### config.mk
export PLATFORM = ihp-sg13g2
export DESIGN_NAME = vram_arbiter_flat
export DESIGN_NICKNAME = d
export VERILOG_FILES = /design/src/rtl/vram_arbiter_if.sv /design/src/rtl/vram_arbiter.sv /design/src/flat_wrapper.sv
export SDC_FILE = /design/constraint.sdc
export NUM_CORES = 1
export LEC_CHECK = 0
export ABC_AREA = 1
export BUFFER_PORTS_ARGS = -buffer_cell sg13g2_buf_4
export CAP_MARGIN = 0
export CORE_AREA = 20 20 132 135
export DETAILED_ROUTE_END_ITERATION = 12
export DIE_AREA = 0 0 152 155
export PLACE_DENSITY = 0.51
export SYNTH_ARGS = -nofsm -noshare
export SYNTH_HDL_FRONTEND = slang
export SYNTH_SLANG_ARGS = --single-unit
### constraint.sdc
create_clock -name clk -period 1.1 [get_ports clk]
set_input_delay 0 -clock clk [delete_from_list [all_inputs] [get_ports clk]]
set_output_delay 0 -clock clk [all_outputs]
set_load 0.02 [all_outputs]
### src/rtl/vram_arbiter_if.sv
`default_nettype none
// +----------------------------------------------------------------------------+
// | Module   : vram_arbiter_if                                                 |
// | Purpose  : Display, client and RAM-macro signals of the VRAM arbiter.      |
// | Revision : 1.0                                                             |
// +----------------------------------------------------------------------------+
interface vram_arbiter_if #(
    parameter int NUM_CLIENTS = 2,
    parameter int ADDR_W      = 11,
    parameter int DATA_W      = 8
);
    logic                          video_on;
    logic                          disp_req;
    logic [ADDR_W-1:0]             disp_addr;
    logic                          disp_rvalid;
    logic [DATA_W-1:0]             disp_rdata;
    logic [NUM_CLIENTS-1:0]        cli_req;
    logic [NUM_CLIENTS-1:0]        cli_we;
    logic [NUM_CLIENTS*ADDR_W-1:0] cli_addr;
    logic [NUM_CLIENTS*DATA_W-1:0] cli_wdata;
    logic [NUM_CLIENTS-1:0]        cli_gnt;
    logic [NUM_CLIENTS-1:0]        cli_rvalid;
    logic [DATA_W-1:0]             cli_rdata;
    logic                          ram_en;
    logic                          ram_we;
    logic [ADDR_W-1:0]             ram_addr;
    logic [DATA_W-1:0]             ram_wdata;
    logic [DATA_W-1:0]             ram_rdata;

    // Arbiter side.
    modport slave (
        input  video_on, disp_req, disp_addr, cli_req, cli_we, cli_addr, cli_wdata, ram_rdata,
        output disp_rvalid, disp_rdata, cli_gnt, cli_rvalid, cli_rdata,
        output ram_en, ram_we, ram_addr, ram_wdata
    );

    // Requester / RAM-macro side.
    modport master (
        output video_on, disp_req, disp_addr, cli_req, cli_we, cli_addr, cli_wdata, ram_rdata,
        input  disp_rvalid, disp_rdata, cli_gnt, cli_rvalid, cli_rdata,
        input  ram_en, ram_we, ram_addr, ram_wdata
    );
endinterface
`default_nettype wire

### src/rtl/vram_arbiter.sv
`default_nettype none
// +----------------------------------------------------------------------------+
// | Module   : vram_arbiter                                                    |
// | Purpose  : Single-port VRAM arbiter, display first, round-robin clients.   |
// | Revision : 1.0                                                             |
// +----------------------------------------------------------------------------+
module vram_arbiter #(
    parameter int NUM_CLIENTS  = 2,
    parameter int ADDR_W       = 11,
    parameter int DATA_W       = 8,
    parameter int BLANK_WRITES = 1
) (
    input  wire logic        clk,
    input  wire logic        rst,
    vram_arbiter_if.slave    bus
);
    localparam int IDX_W = (NUM_CLIENTS > 1) ? $clog2(NUM_CLIENTS) : 1;
    localparam logic c_blank = (BLANK_WRITES != 0);

    logic [NUM_CLIENTS-1:0] w_elig;
    logic [IDX_W:0]         w_sum;
    logic [IDX_W-1:0]       w_cand;
    logic [IDX_W-1:0]       w_win;
    logic                   w_found;
    logic                   w_cli_win;
    logic [IDX_W-1:0]       w_next_ptr;
    logic                   w_sel_we;
    logic [ADDR_W-1:0]      w_sel_addr;
    logic [DATA_W-1:0]      w_sel_wdata;

    logic [IDX_W-1:0]       r_rr_ptr;
    logic                   r_ram_en;
    logic                   r_ram_we;
    logic [ADDR_W-1:0]      r_ram_addr;
    logic [DATA_W-1:0]      r_ram_wdata;
    logic                   r_iss_disp;
    logic                   r_iss_cli;
    logic [IDX_W-1:0]       r_iss_idx;
    logic                   r_ret_disp;
    logic                   r_ret_cli;
    logic [IDX_W-1:0]       r_ret_idx;

    // Writes during the visible area would tear the picture, so hold them off.
    for (genvar i = 0; i < NUM_CLIENTS; i++) begin : g_elig
        assign w_elig[i] = bus.cli_req[i] & ~(c_blank & bus.cli_we[i] & bus.video_on);
    end

    always_comb begin
        w_sum   = '0;
        w_cand  = '0;
        w_win   = '0;
        w_found = 1'b0;
        for (int k = 0; k < NUM_CLIENTS; k++) begin
            w_sum = {1'b0, r_rr_ptr} + (IDX_W+1)'(k);
            if (w_sum >= (IDX_W+1)'(NUM_CLIENTS))
                w_sum = w_sum - (IDX_W+1)'(NUM_CLIENTS);
            w_cand = w_sum[IDX_W-1:0];
            if (!w_found && w_elig[w_cand]) begin
                w_found = 1'b1;
                w_win   = w_cand;
            end
        end
    end

    assign w_cli_win   = ~bus.disp_req & w_found;
    assign w_next_ptr  = (w_win == IDX_W'(NUM_CLIENTS-1)) ? '0 : w_win + 1'b1;
    assign w_sel_we    = bus.cli_we[w_win];
    assign w_sel_addr  = bus.cli_addr[int'(w_win)*ADDR_W +: ADDR_W];
    assign w_sel_wdata = bus.cli_wdata[int'(w_win)*DATA_W +: DATA_W];

    assign bus.cli_gnt = w_cli_win ? (NUM_CLIENTS'(1) << w_win) : '0;

    always_ff @(posedge clk) begin
        if (rst) begin
            r_rr_ptr    <= '0;
            r_ram_en    <= 1'b0;
            r_ram_we    <= 1'b0;
            r_ram_addr  <= '0;
            r_ram_wdata <= '0;
            r_iss_disp  <= 1'b0;
            r_iss_cli   <= 1'b0;
            r_iss_idx   <= '0;
            r_ret_disp  <= 1'b0;
            r_ret_cli   <= 1'b0;
            r_ret_idx   <= '0;
        end else begin
            r_ram_en   <= bus.disp_req | w_cli_win;
            r_iss_disp <= bus.disp_req;
            r_iss_cli  <= w_cli_win;
            r_iss_idx  <= w_win;
            if (bus.disp_req) begin
                r_ram_we   <= 1'b0;
                r_ram_addr <= bus.disp_addr;
            end else if (w_cli_win) begin
                r_ram_we    <= w_sel_we;
                r_ram_addr  <= w_sel_addr;
                r_ram_wdata <= w_sel_wdata;
                r_rr_ptr    <= w_next_ptr;
            end else begin
                r_ram_we <= 1'b0;
            end
            // The registered write flag doubles as the tag's read/write bit.
            r_ret_disp <= r_iss_disp & ~r_ram_we;
            r_ret_cli  <= r_iss_cli & ~r_ram_we;
            r_ret_idx  <= r_iss_idx;
        end
    end

    assign bus.ram_en      = r_ram_en;
    assign bus.ram_we      = r_ram_we;
    assign bus.ram_addr    = r_ram_addr;
    assign bus.ram_wdata   = r_ram_wdata;
    assign bus.disp_rvalid = r_ret_disp;
    assign bus.disp_rdata  = bus.ram_rdata;
    assign bus.cli_rvalid  = r_ret_cli ? (NUM_CLIENTS'(1) << r_ret_idx) : '0;
    assign bus.cli_rdata   = bus.ram_rdata;
endmodule
`default_nettype wire

### src/flat_wrapper.sv
// flat-port wrapper written by rule: the top's interface ports become plain ports
module vram_arbiter_flat 
#(
    parameter int NUM_CLIENTS  = 2,
    parameter int ADDR_W       = 11,
    parameter int DATA_W       = 8,
    parameter int BLANK_WRITES = 1
)
  (clk, rst, bus_video_on, bus_disp_req, bus_disp_addr, bus_cli_req, bus_cli_we, bus_cli_addr, bus_cli_wdata, bus_ram_rdata, bus_disp_rvalid, bus_disp_rdata, bus_cli_gnt, bus_cli_rvalid, bus_cli_rdata, bus_ram_en, bus_ram_we, bus_ram_addr, bus_ram_wdata);
  vram_arbiter_if #(.NUM_CLIENTS(NUM_CLIENTS), .ADDR_W(ADDR_W), .DATA_W(DATA_W)) bus_i ();
  input  wire logic clk;
  input  wire logic rst;
  input wire logic [$bits(bus_i.video_on)-1:0] bus_video_on;
  input wire logic [$bits(bus_i.disp_req)-1:0] bus_disp_req;
  input wire logic [$bits(bus_i.disp_addr)-1:0] bus_disp_addr;
  input wire logic [$bits(bus_i.cli_req)-1:0] bus_cli_req;
  input wire logic [$bits(bus_i.cli_we)-1:0] bus_cli_we;
  input wire logic [$bits(bus_i.cli_addr)-1:0] bus_cli_addr;
  input wire logic [$bits(bus_i.cli_wdata)-1:0] bus_cli_wdata;
  input wire logic [$bits(bus_i.ram_rdata)-1:0] bus_ram_rdata;
  output wire logic [$bits(bus_i.disp_rvalid)-1:0] bus_disp_rvalid;
  output wire logic [$bits(bus_i.disp_rdata)-1:0] bus_disp_rdata;
  output wire logic [$bits(bus_i.cli_gnt)-1:0] bus_cli_gnt;
  output wire logic [$bits(bus_i.cli_rvalid)-1:0] bus_cli_rvalid;
  output wire logic [$bits(bus_i.cli_rdata)-1:0] bus_cli_rdata;
  output wire logic [$bits(bus_i.ram_en)-1:0] bus_ram_en;
  output wire logic [$bits(bus_i.ram_we)-1:0] bus_ram_we;
  output wire logic [$bits(bus_i.ram_addr)-1:0] bus_ram_addr;
  output wire logic [$bits(bus_i.ram_wdata)-1:0] bus_ram_wdata;
  assign bus_i.video_on = bus_video_on;
  assign bus_i.disp_req = bus_disp_req;
  assign bus_i.disp_addr = bus_disp_addr;
  assign bus_i.cli_req = bus_cli_req;
  assign bus_i.cli_we = bus_cli_we;
  assign bus_i.cli_addr = bus_cli_addr;
  assign bus_i.cli_wdata = bus_cli_wdata;
  assign bus_i.ram_rdata = bus_ram_rdata;
  assign bus_disp_rvalid = bus_i.disp_rvalid;
  assign bus_disp_rdata = bus_i.disp_rdata;
  assign bus_cli_gnt = bus_i.cli_gnt;
  assign bus_cli_rvalid = bus_i.cli_rvalid;
  assign bus_cli_rdata = bus_i.cli_rdata;
  assign bus_ram_en = bus_i.ram_en;
  assign bus_ram_we = bus_i.ram_we;
  assign bus_ram_addr = bus_i.ram_addr;
  assign bus_ram_wdata = bus_i.ram_wdata;
  vram_arbiter #(.NUM_CLIENTS(NUM_CLIENTS), .ADDR_W(ADDR_W), .DATA_W(DATA_W), .BLANK_WRITES(BLANK_WRITES)) u_core (.clk(clk), .rst(rst), .bus(bus_i));
endmodule
==> results of run 1 <==
[power by group]
part	internal, mW	switching, mW
logic	0.224	0.214
clock network	0.168	0.209
registers	1.45	0.0220
total	1.84	0.445
[critical path: cells and delay by family, from the launching register on]
| family | cells | cell delay, ns |
|---|---|---|
| buf+inv | 4 | 0.32 |
| simple gates | 3 | 0.27 |
| flops | 1 | 0.19 |
[routing by layer]
| metal | GRT usage | up-vias |
|---|---|---|
| Metal1 | - | 939 |
| Metal2 | 0.115 | 650 |
| Metal3 | 0.0763 | 15 |
| Metal4 | 0.000395 | 0 |
| Metal5 | 0 | - |
[Yosys cell counts]
cell / number
a21oi_2: 1
dfrbpq_1: 28
buf_1: 19
inv_4: 1
nor3_1: 2
nand2_2: 5
o21ai_1: 9
nor2_2: 2
nand2_1: 34
inv_1: 48
inv_2: 2
buf_2: 4
tiehi: 1
nand3_1: 39
a21oi_1: 32
nor2b_1: 2
nor2_1: 5
buf_8: 4
[worst paths after layout]
check                    from                endpoint  slack [ns]
min reg2reg  u_core.r_iss_idx        u_core.r_ret_idx        0.26
min          bus_ram_rdata[1]       bus_disp_rdata[1]     0.00002
max           u_core.r_rr_ptr          bus_cli_gnt[0]        0.13
max reg2reg   u_core.r_rr_ptr  u_core.bus.ram_addr[8]        0.16
[placed cells by master, fill, tap and decap left out, drive strengths merged]
cell           n
nand2         39
a21oi         33
nor2           7
inv           51
tiehi         28
nor2b          2
buf          106
nand3         39
dlygate4sd3    2
nor3           2
dfrbpq        28
o21ai          9
[layout make-up]
class                           count  area [um^2]
Fill cell                         844         7830
Sequential cell                    28         1370
Timing Repair Buffer              103         1360
Multi-Input combinational cell    131         1140
Inverter                           51          287
Tie cell                           28          203
Clock buffer                        5         72.6
[repair_timing]
action | in CTS | in global routing
setup buffers | 0 | 1
pin swaps | 0 | 1
endpoints found under the setup margin | 1 | 2
hold endpoints to repair | 5 | 0
hold buffers | 2 | 0
resized for setup | 1 | 0
[state kept, by name, summed over array words and instances (netlist names)]
name                    flops
u_core.bus.disp_rvalid      1
u_core.bus.ram_addr        11
u_core.bus.ram_en           1
u_core.bus.ram_wdata        8
u_core.bus.ram_we           1
u_core.r_iss_cli            1
u_core.r_iss_disp           1
u_core.r_iss_idx            1
u_core.r_ret_cli            1
u_core.r_ret_idx            1
u_core.r_rr_ptr             1
[logic make-up after synthesis]
family                 Yosys count  share of synthesized area
flip-flops                      28                      0.447
AO/OA/AOI/OAI                   42                      0.126
other                            1                    0.00236
AND/OR/NAND/NOR                 89                      0.244
buffers and inverters           78                      0.181
[metrics by stage]
| stage | cells | instance area [um^2] |
|---|---|---|
| 2_1_floorplan | 265 | 3270 |
| 3_3_place_gp | 338 | 4320 |
| 3_5_place_dp | 338 | 4320 |
| 4_1_cts | 345 | 4430 |
| 5_1_grt | 346 | 4430 |
| 6_report | 346 | 4430 |
==> results.py, run 1 <==
metrics = {
    "setup_path": {
        "max_stage_delay_ns": 0.19,
        "crit_arrival_ns": 0.97,
        "crit_path_end_kind": "output port",
        "required_ns": 1.10,
        "worstPathMaxFanout": 7,
        "r2r_cells": 7,
        "cp_slowest_cell": "dfrbpq_1",
        "crit_chain": "inv_1 > nand3_1 > nand2_2 > buf_2 > nand2_2 > inv_1 > buf_4",
        "worstSetupPathType": "register to output port",
        "worstSetupStartpointType": "register",
    },
    "timing": {
        "worst_pin_slew_ns": 0.220,
        "fin_skew_ns": 0.00290,
        "maxSlewHeadroom": 0.912,
        "final.period_utilization": 0.880,
        "rsz0062_at_grt": "no",
        "slew_violations": 0,
        "hold_ws_ns": 0.0000238,
        "fmax_mhz": 1030,
        "hold_violations": 0,
        "setup_tns_ns": 0,
        "drv_fanout": 0,
        "worst_slack_ns": 0.132,
        "setup_viol": 0,
        "period_needed_ns": 0.968,
    },
    "yosys": {
        "yosysSeqAreaShare": 0.447,
        "syn-cell-area_um2": 3070,
        "synth_top_area_frac": 0.447,
        "ys_ff_latch": 28,
        "synthTopCellsByArea": "dfrbpq_1, nand3_1, a21oi_1",
        "synth_top_cell_by_area": "dfrbpq_1",
        "yosysWarnings": 1,
        "synthCells": 238,
        "synth_cell_types": 18,
        "synth.avg_cell_area_um2": 12.9,
    },
    "floorplanning": {
        "initial_utilization": 0.250,
        "io_pins": 107,
        "taps": 0,
        "fp.dieW_um": 152,
        "fp.dieArea_um2": 23600,
        "num_rows": 29,
        "core_um2": 12300,
        "die_h_um": 155,
    },
    "global_route": {
        "grt_antenna_before_repair": 0,
        "grt_pass1_vias": 1797,
        "grt_max_degree": 9,
        "grt_pass1_wl_mm": 12.1,
        "globalRoute.totalOverflow": 0,
        "grt_use_total": 0.0466,
    },
    "routing": {
        "ant_nets": 0,
        "drc": 0,
        "drt-metal2-wl_mm": 4.36,
        "top_layer": "Metal4",
        "firstDrtPassIters": 4,
        "routedWlPerCell_um": 23.4,
        "vias": 1604,
        "wl_metal4_um": 90,
        "route.metal3.wl_mm": 3.63,
        "drt_iter0_markers": 32,
        "post_drt_via_cell_ratio": 4.64,
        "wl_mm": 8.08,
    },
    "cts": {
        "cts-root-buf": "buf_4",
        "clk_pin_slew_ns": 0.05,
        "cts_buffers": 5,
        "cts_buffer_depth": 2,
        "h-tree-depth": 2,
        "insertion_delay_ns": 0.19,
        "cts_sinks": 28,
        "tritoncts": "built",
    },
    "layout": {
        "post-route-util": 0.362,
        "diodes": 0,
        "drive_gt1_frac": 0.289,
        "syn_to_final_growth_pct": 44.4,
        "nNetsFinal": 413,
    },
    "power": {
        "p_per_area_nw_per_um2": 516,
        "leakage_nw": 508,
        "power.total_mw": 2.29,
        "ir_drop_mv": 8.12,
    },
    "worst_hold_path": {
        "hold_depth": 0,
        "hp-class": "input pin to output port",
    },
    "placement": {
        "pre_cts_ws_ns": 0.133,
        "place.gp.congestion": 0.548,
        "dp_hpwl_mm": 6.91,
        "io_buffer_count": 82,
    },
    "outcome": {
        "status": "completed",
    },
    "run": {
        "cap_violations": 0,
    },
}
No activity file was read; power rests on OpenSTA's default activity.
==> run 2, diff against run 1 <==
--- a/config.mk
+++ b/config.mk
@@ -11,7 +11,7 @@
 export CORE_AREA = 20 20 132 135
 export DETAILED_ROUTE_END_ITERATION = 12
 export DIE_AREA = 0 0 152 155
-export PLACE_DENSITY = 0.51
+export PLACE_DENSITY = 0.53
 export SYNTH_ARGS = -nofsm -noshare
 export SYNTH_HDL_FRONTEND = slang
 export SYNTH_SLANG_ARGS = --single-unit
==> run 2 against run 1 <==
Against the previous run:
- first-iteration DRC count up 91%
- worst setup slack worse by 0.021 ns
- clock power up 4%
- clock skew up 0.0069 ns
- register-to-register slack worse by 0.05 ns
- global-route usage up 0.19 points
- cell area down 0.33%
- critical path depth unchanged
- die area unchanged
- wire length up 2.3%
- cell count down 0.58%
- via count up 4.2%
==> results.py, run 2 (same netlist as run 1, synthesis figures left out) <==
metrics = {
    "setup_path": {
        "reg2reg_slack_ns": 0.11,
        "worstSetupPathType": "register to register",
        "crit_arrival_ns": 1.08,
        "r2r_end": "u_core.bus.ram_addr[8]",
        "crit_path_end_kind": "register",
        "path_common_cell": "nand3_1",
        "worstReg2RegStart": "u_core.r_rr_ptr",
        "r2r_cells": 7,
        "crit_chain": "inv_1 > nand3_1 > nand2_2 > buf_1 > nand2_1 > nand3_1 > a21oi_1",
        "worstPathMaxFanout": 8,
        "cp.buffers_inverters": 2,
        "required_ns": 1.19,
        "cp_slowest_cell": "dfrbpq_1",
        "worstSetupStartpointType": "register",
        "max_stage_delay_ns": 0.19,
        "crit_family": "simple AND/OR/NAND/NOR gates",
    },
    "timing": {
        "final.period_utilization": 0.898,
        "worst_pin_slew_ns": 0.219,
        "setup_tns_ns": 0,
        "fmax_mhz": 1010,
        "maxSlewHeadroom": 0.913,
        "worst_slack_ns": 0.112,
        "setup_viol": 0,
        "fin_skew_ns": 0.00977,
        "period_needed_ns": 0.988,
        "drv_fanout": 0,
        "slew_violations": 0,
        "rsz0062_at_grt": "no",
        "hold_ws_ns": 0.0000203,
        "hold_violations": 0,
    },
    "routing": {
        "ant_nets": 0,
        "routedWlPerCell_um": 24.0,
        "post_drt_via_cell_ratio": 4.86,
        "vias": 1671,
        "wl_metal4_um": 126,
        "drc": 0,
        "drt_iter0_markers": 61,
        "firstDrtPassIters": 4,
        "drt-metal2-wl_mm": 4.38,
        "route.metal3.wl_mm": 3.77,
        "wl_mm": 8.27,
    },
    "cts": {
        "cts_buffers": 5,
        "clk_pin_slew_ns": 0.06,
        "tritoncts": "built",
        "h-tree-depth": 2,
        "cts_setup_buffers": 0,
        "cts_buffer_depth": 2,
        "cts_sinks": 28,
        "insertion_delay_ns": 0.20,
        "cts-root-buf": "buf_4",
    },
    "floorplanning": {
        "fp.dieArea_um2": 23600,
        "io_pins": 107,
        "die_h_um": 155,
        "core_um2": 12300,
        "fp.dieW_um": 152,
        "num_rows": 29,
        "taps": 0,
        "initial_utilization": 0.250,
    },
    "global_route": {
        "grt_pass1_wl_mm": 12.4,
        "grt_antenna_before_repair": 0,
        "grt_max_degree": 9,
        "globalRoute.totalOverflow": 0,
        "grt_use_total": 0.0486,
        "grt_pass1_vias": 1872,
    },
    "outcome": {
        "status": "completed",
    },
    "layout": {
        "largest_reg_flops": 11,
        "multi_input_area_um2": 1140,
        "fin_cells": 344,
        "fin_area_um2": 4420,
        "regArea_um2": 1370,
        "final_cell_mix": "buf_4, inv_1, nand3_1",
        "drive_gt1_frac": 0.291,
        "fill_cells": 849,
        "syn_to_final_growth_pct": 44.0,
        "post-route-util": 0.361,
        "final_common_cell": "buf_4",
        "nNetsFinal": 411,
        "diodes": 0,
    },
    "worst_hold_path": {
        "hold_end": "bus_disp_rdata[5]",
        "hp-class": "input pin to output port",
        "hold_depth": 0,
        "hp-start": "bus_ram_rdata[5]",
    },
    "placement": {
        "io_buffer_count": 82,
        "placed_cells": 337,
        "pre_cts_ws_ns": 0.114,
        "place.gp.congestion": 0.566,
        "dpl_cell_area_um2": 4310,
        "dp_hpwl_mm": 7.03,
    },
    "power": {
        "ir_drop_mv": 6.13,
        "leakage_nw": 508,
        "power.total_mw": 2.30,
        "p_per_area_nw_per_um2": 521,
    },
    "run": {
        "cap_violations": 0,
    },
}
## run 2: cell types whose count changed in the layout (fill, tap and decap cells not counted), sizes merged
| cell | delta |
|---|---|
| buf | -2 |
## run 2: per-layer routing
metal / vias to the layer above / GRT usage / part of all wire
Metal5: - / 0 / 0
Metal4: 0 / 0.000198 / 0.015
Metal1: 935 / - / -
Metal3: 17 / 0.0829 / 0.46
Metal2: 719 / 0.115 / 0.53
## run 2: how the worst max path moves through the flow
| stage | startpoint | to | slack, ns | cells after the start |
|---|---|---|---|---|
| after floorplan | u_core.r_rr_ptr | u_core.bus.ram_addr[7] | 0.35 | 6 |
| after global placement | u_core.r_rr_ptr | u_core.bus.ram_addr[8] | 0.19 | 7 |
| after detailed placement | u_core.r_rr_ptr | u_core.bus.ram_addr[4] | 0.11 | 7 |
| after CTS | u_core.r_rr_ptr | bus_cli_gnt[1] | 0.03 | 6 |
| after global routing | u_core.r_rr_ptr | u_core.bus.ram_addr[8] | 0.001 | 7 |
| final | u_core.r_rr_ptr | u_core.bus.ram_addr[8] | 0.11 | 7 |
## run 2: final cells by class
type / instances / share of cell area
Timing Repair Buffer: 101 / 0.305
Clock buffer: 5 / 0.0164
Inverter: 51 / 0.0649
Tie cell: 28 / 0.0460
Sequential cell: 28 / 0.310
Multi-Input combinational cell: 131 / 0.257
## run 2: report_power, final
part           total (mW)  internal (mW)  switching [mW]
Clock               0.395          0.169           0.226
Combinational       0.436          0.222           0.214
Sequential           1.47           1.45          0.0220
Total                2.30           1.84           0.462
## run 2: repair_timing
action / in CTS / in global routing
hold buffers: 2 / 0
resized for setup: 0 / 1
setup endpoints to repair: 0 / 1
hold endpoints to repair: 6 / 0
## run 2: worst register-to-register path, stage delays in order, from the launching register on
cell and delay [ns]:
dfrbpq_1 0.19, inv_1 0.03, nand3_1 0.15, nand2_2 0.10
buf_1 0.19, nand2_1 0.08, nand3_1 0.06, a21oi_1 0.06
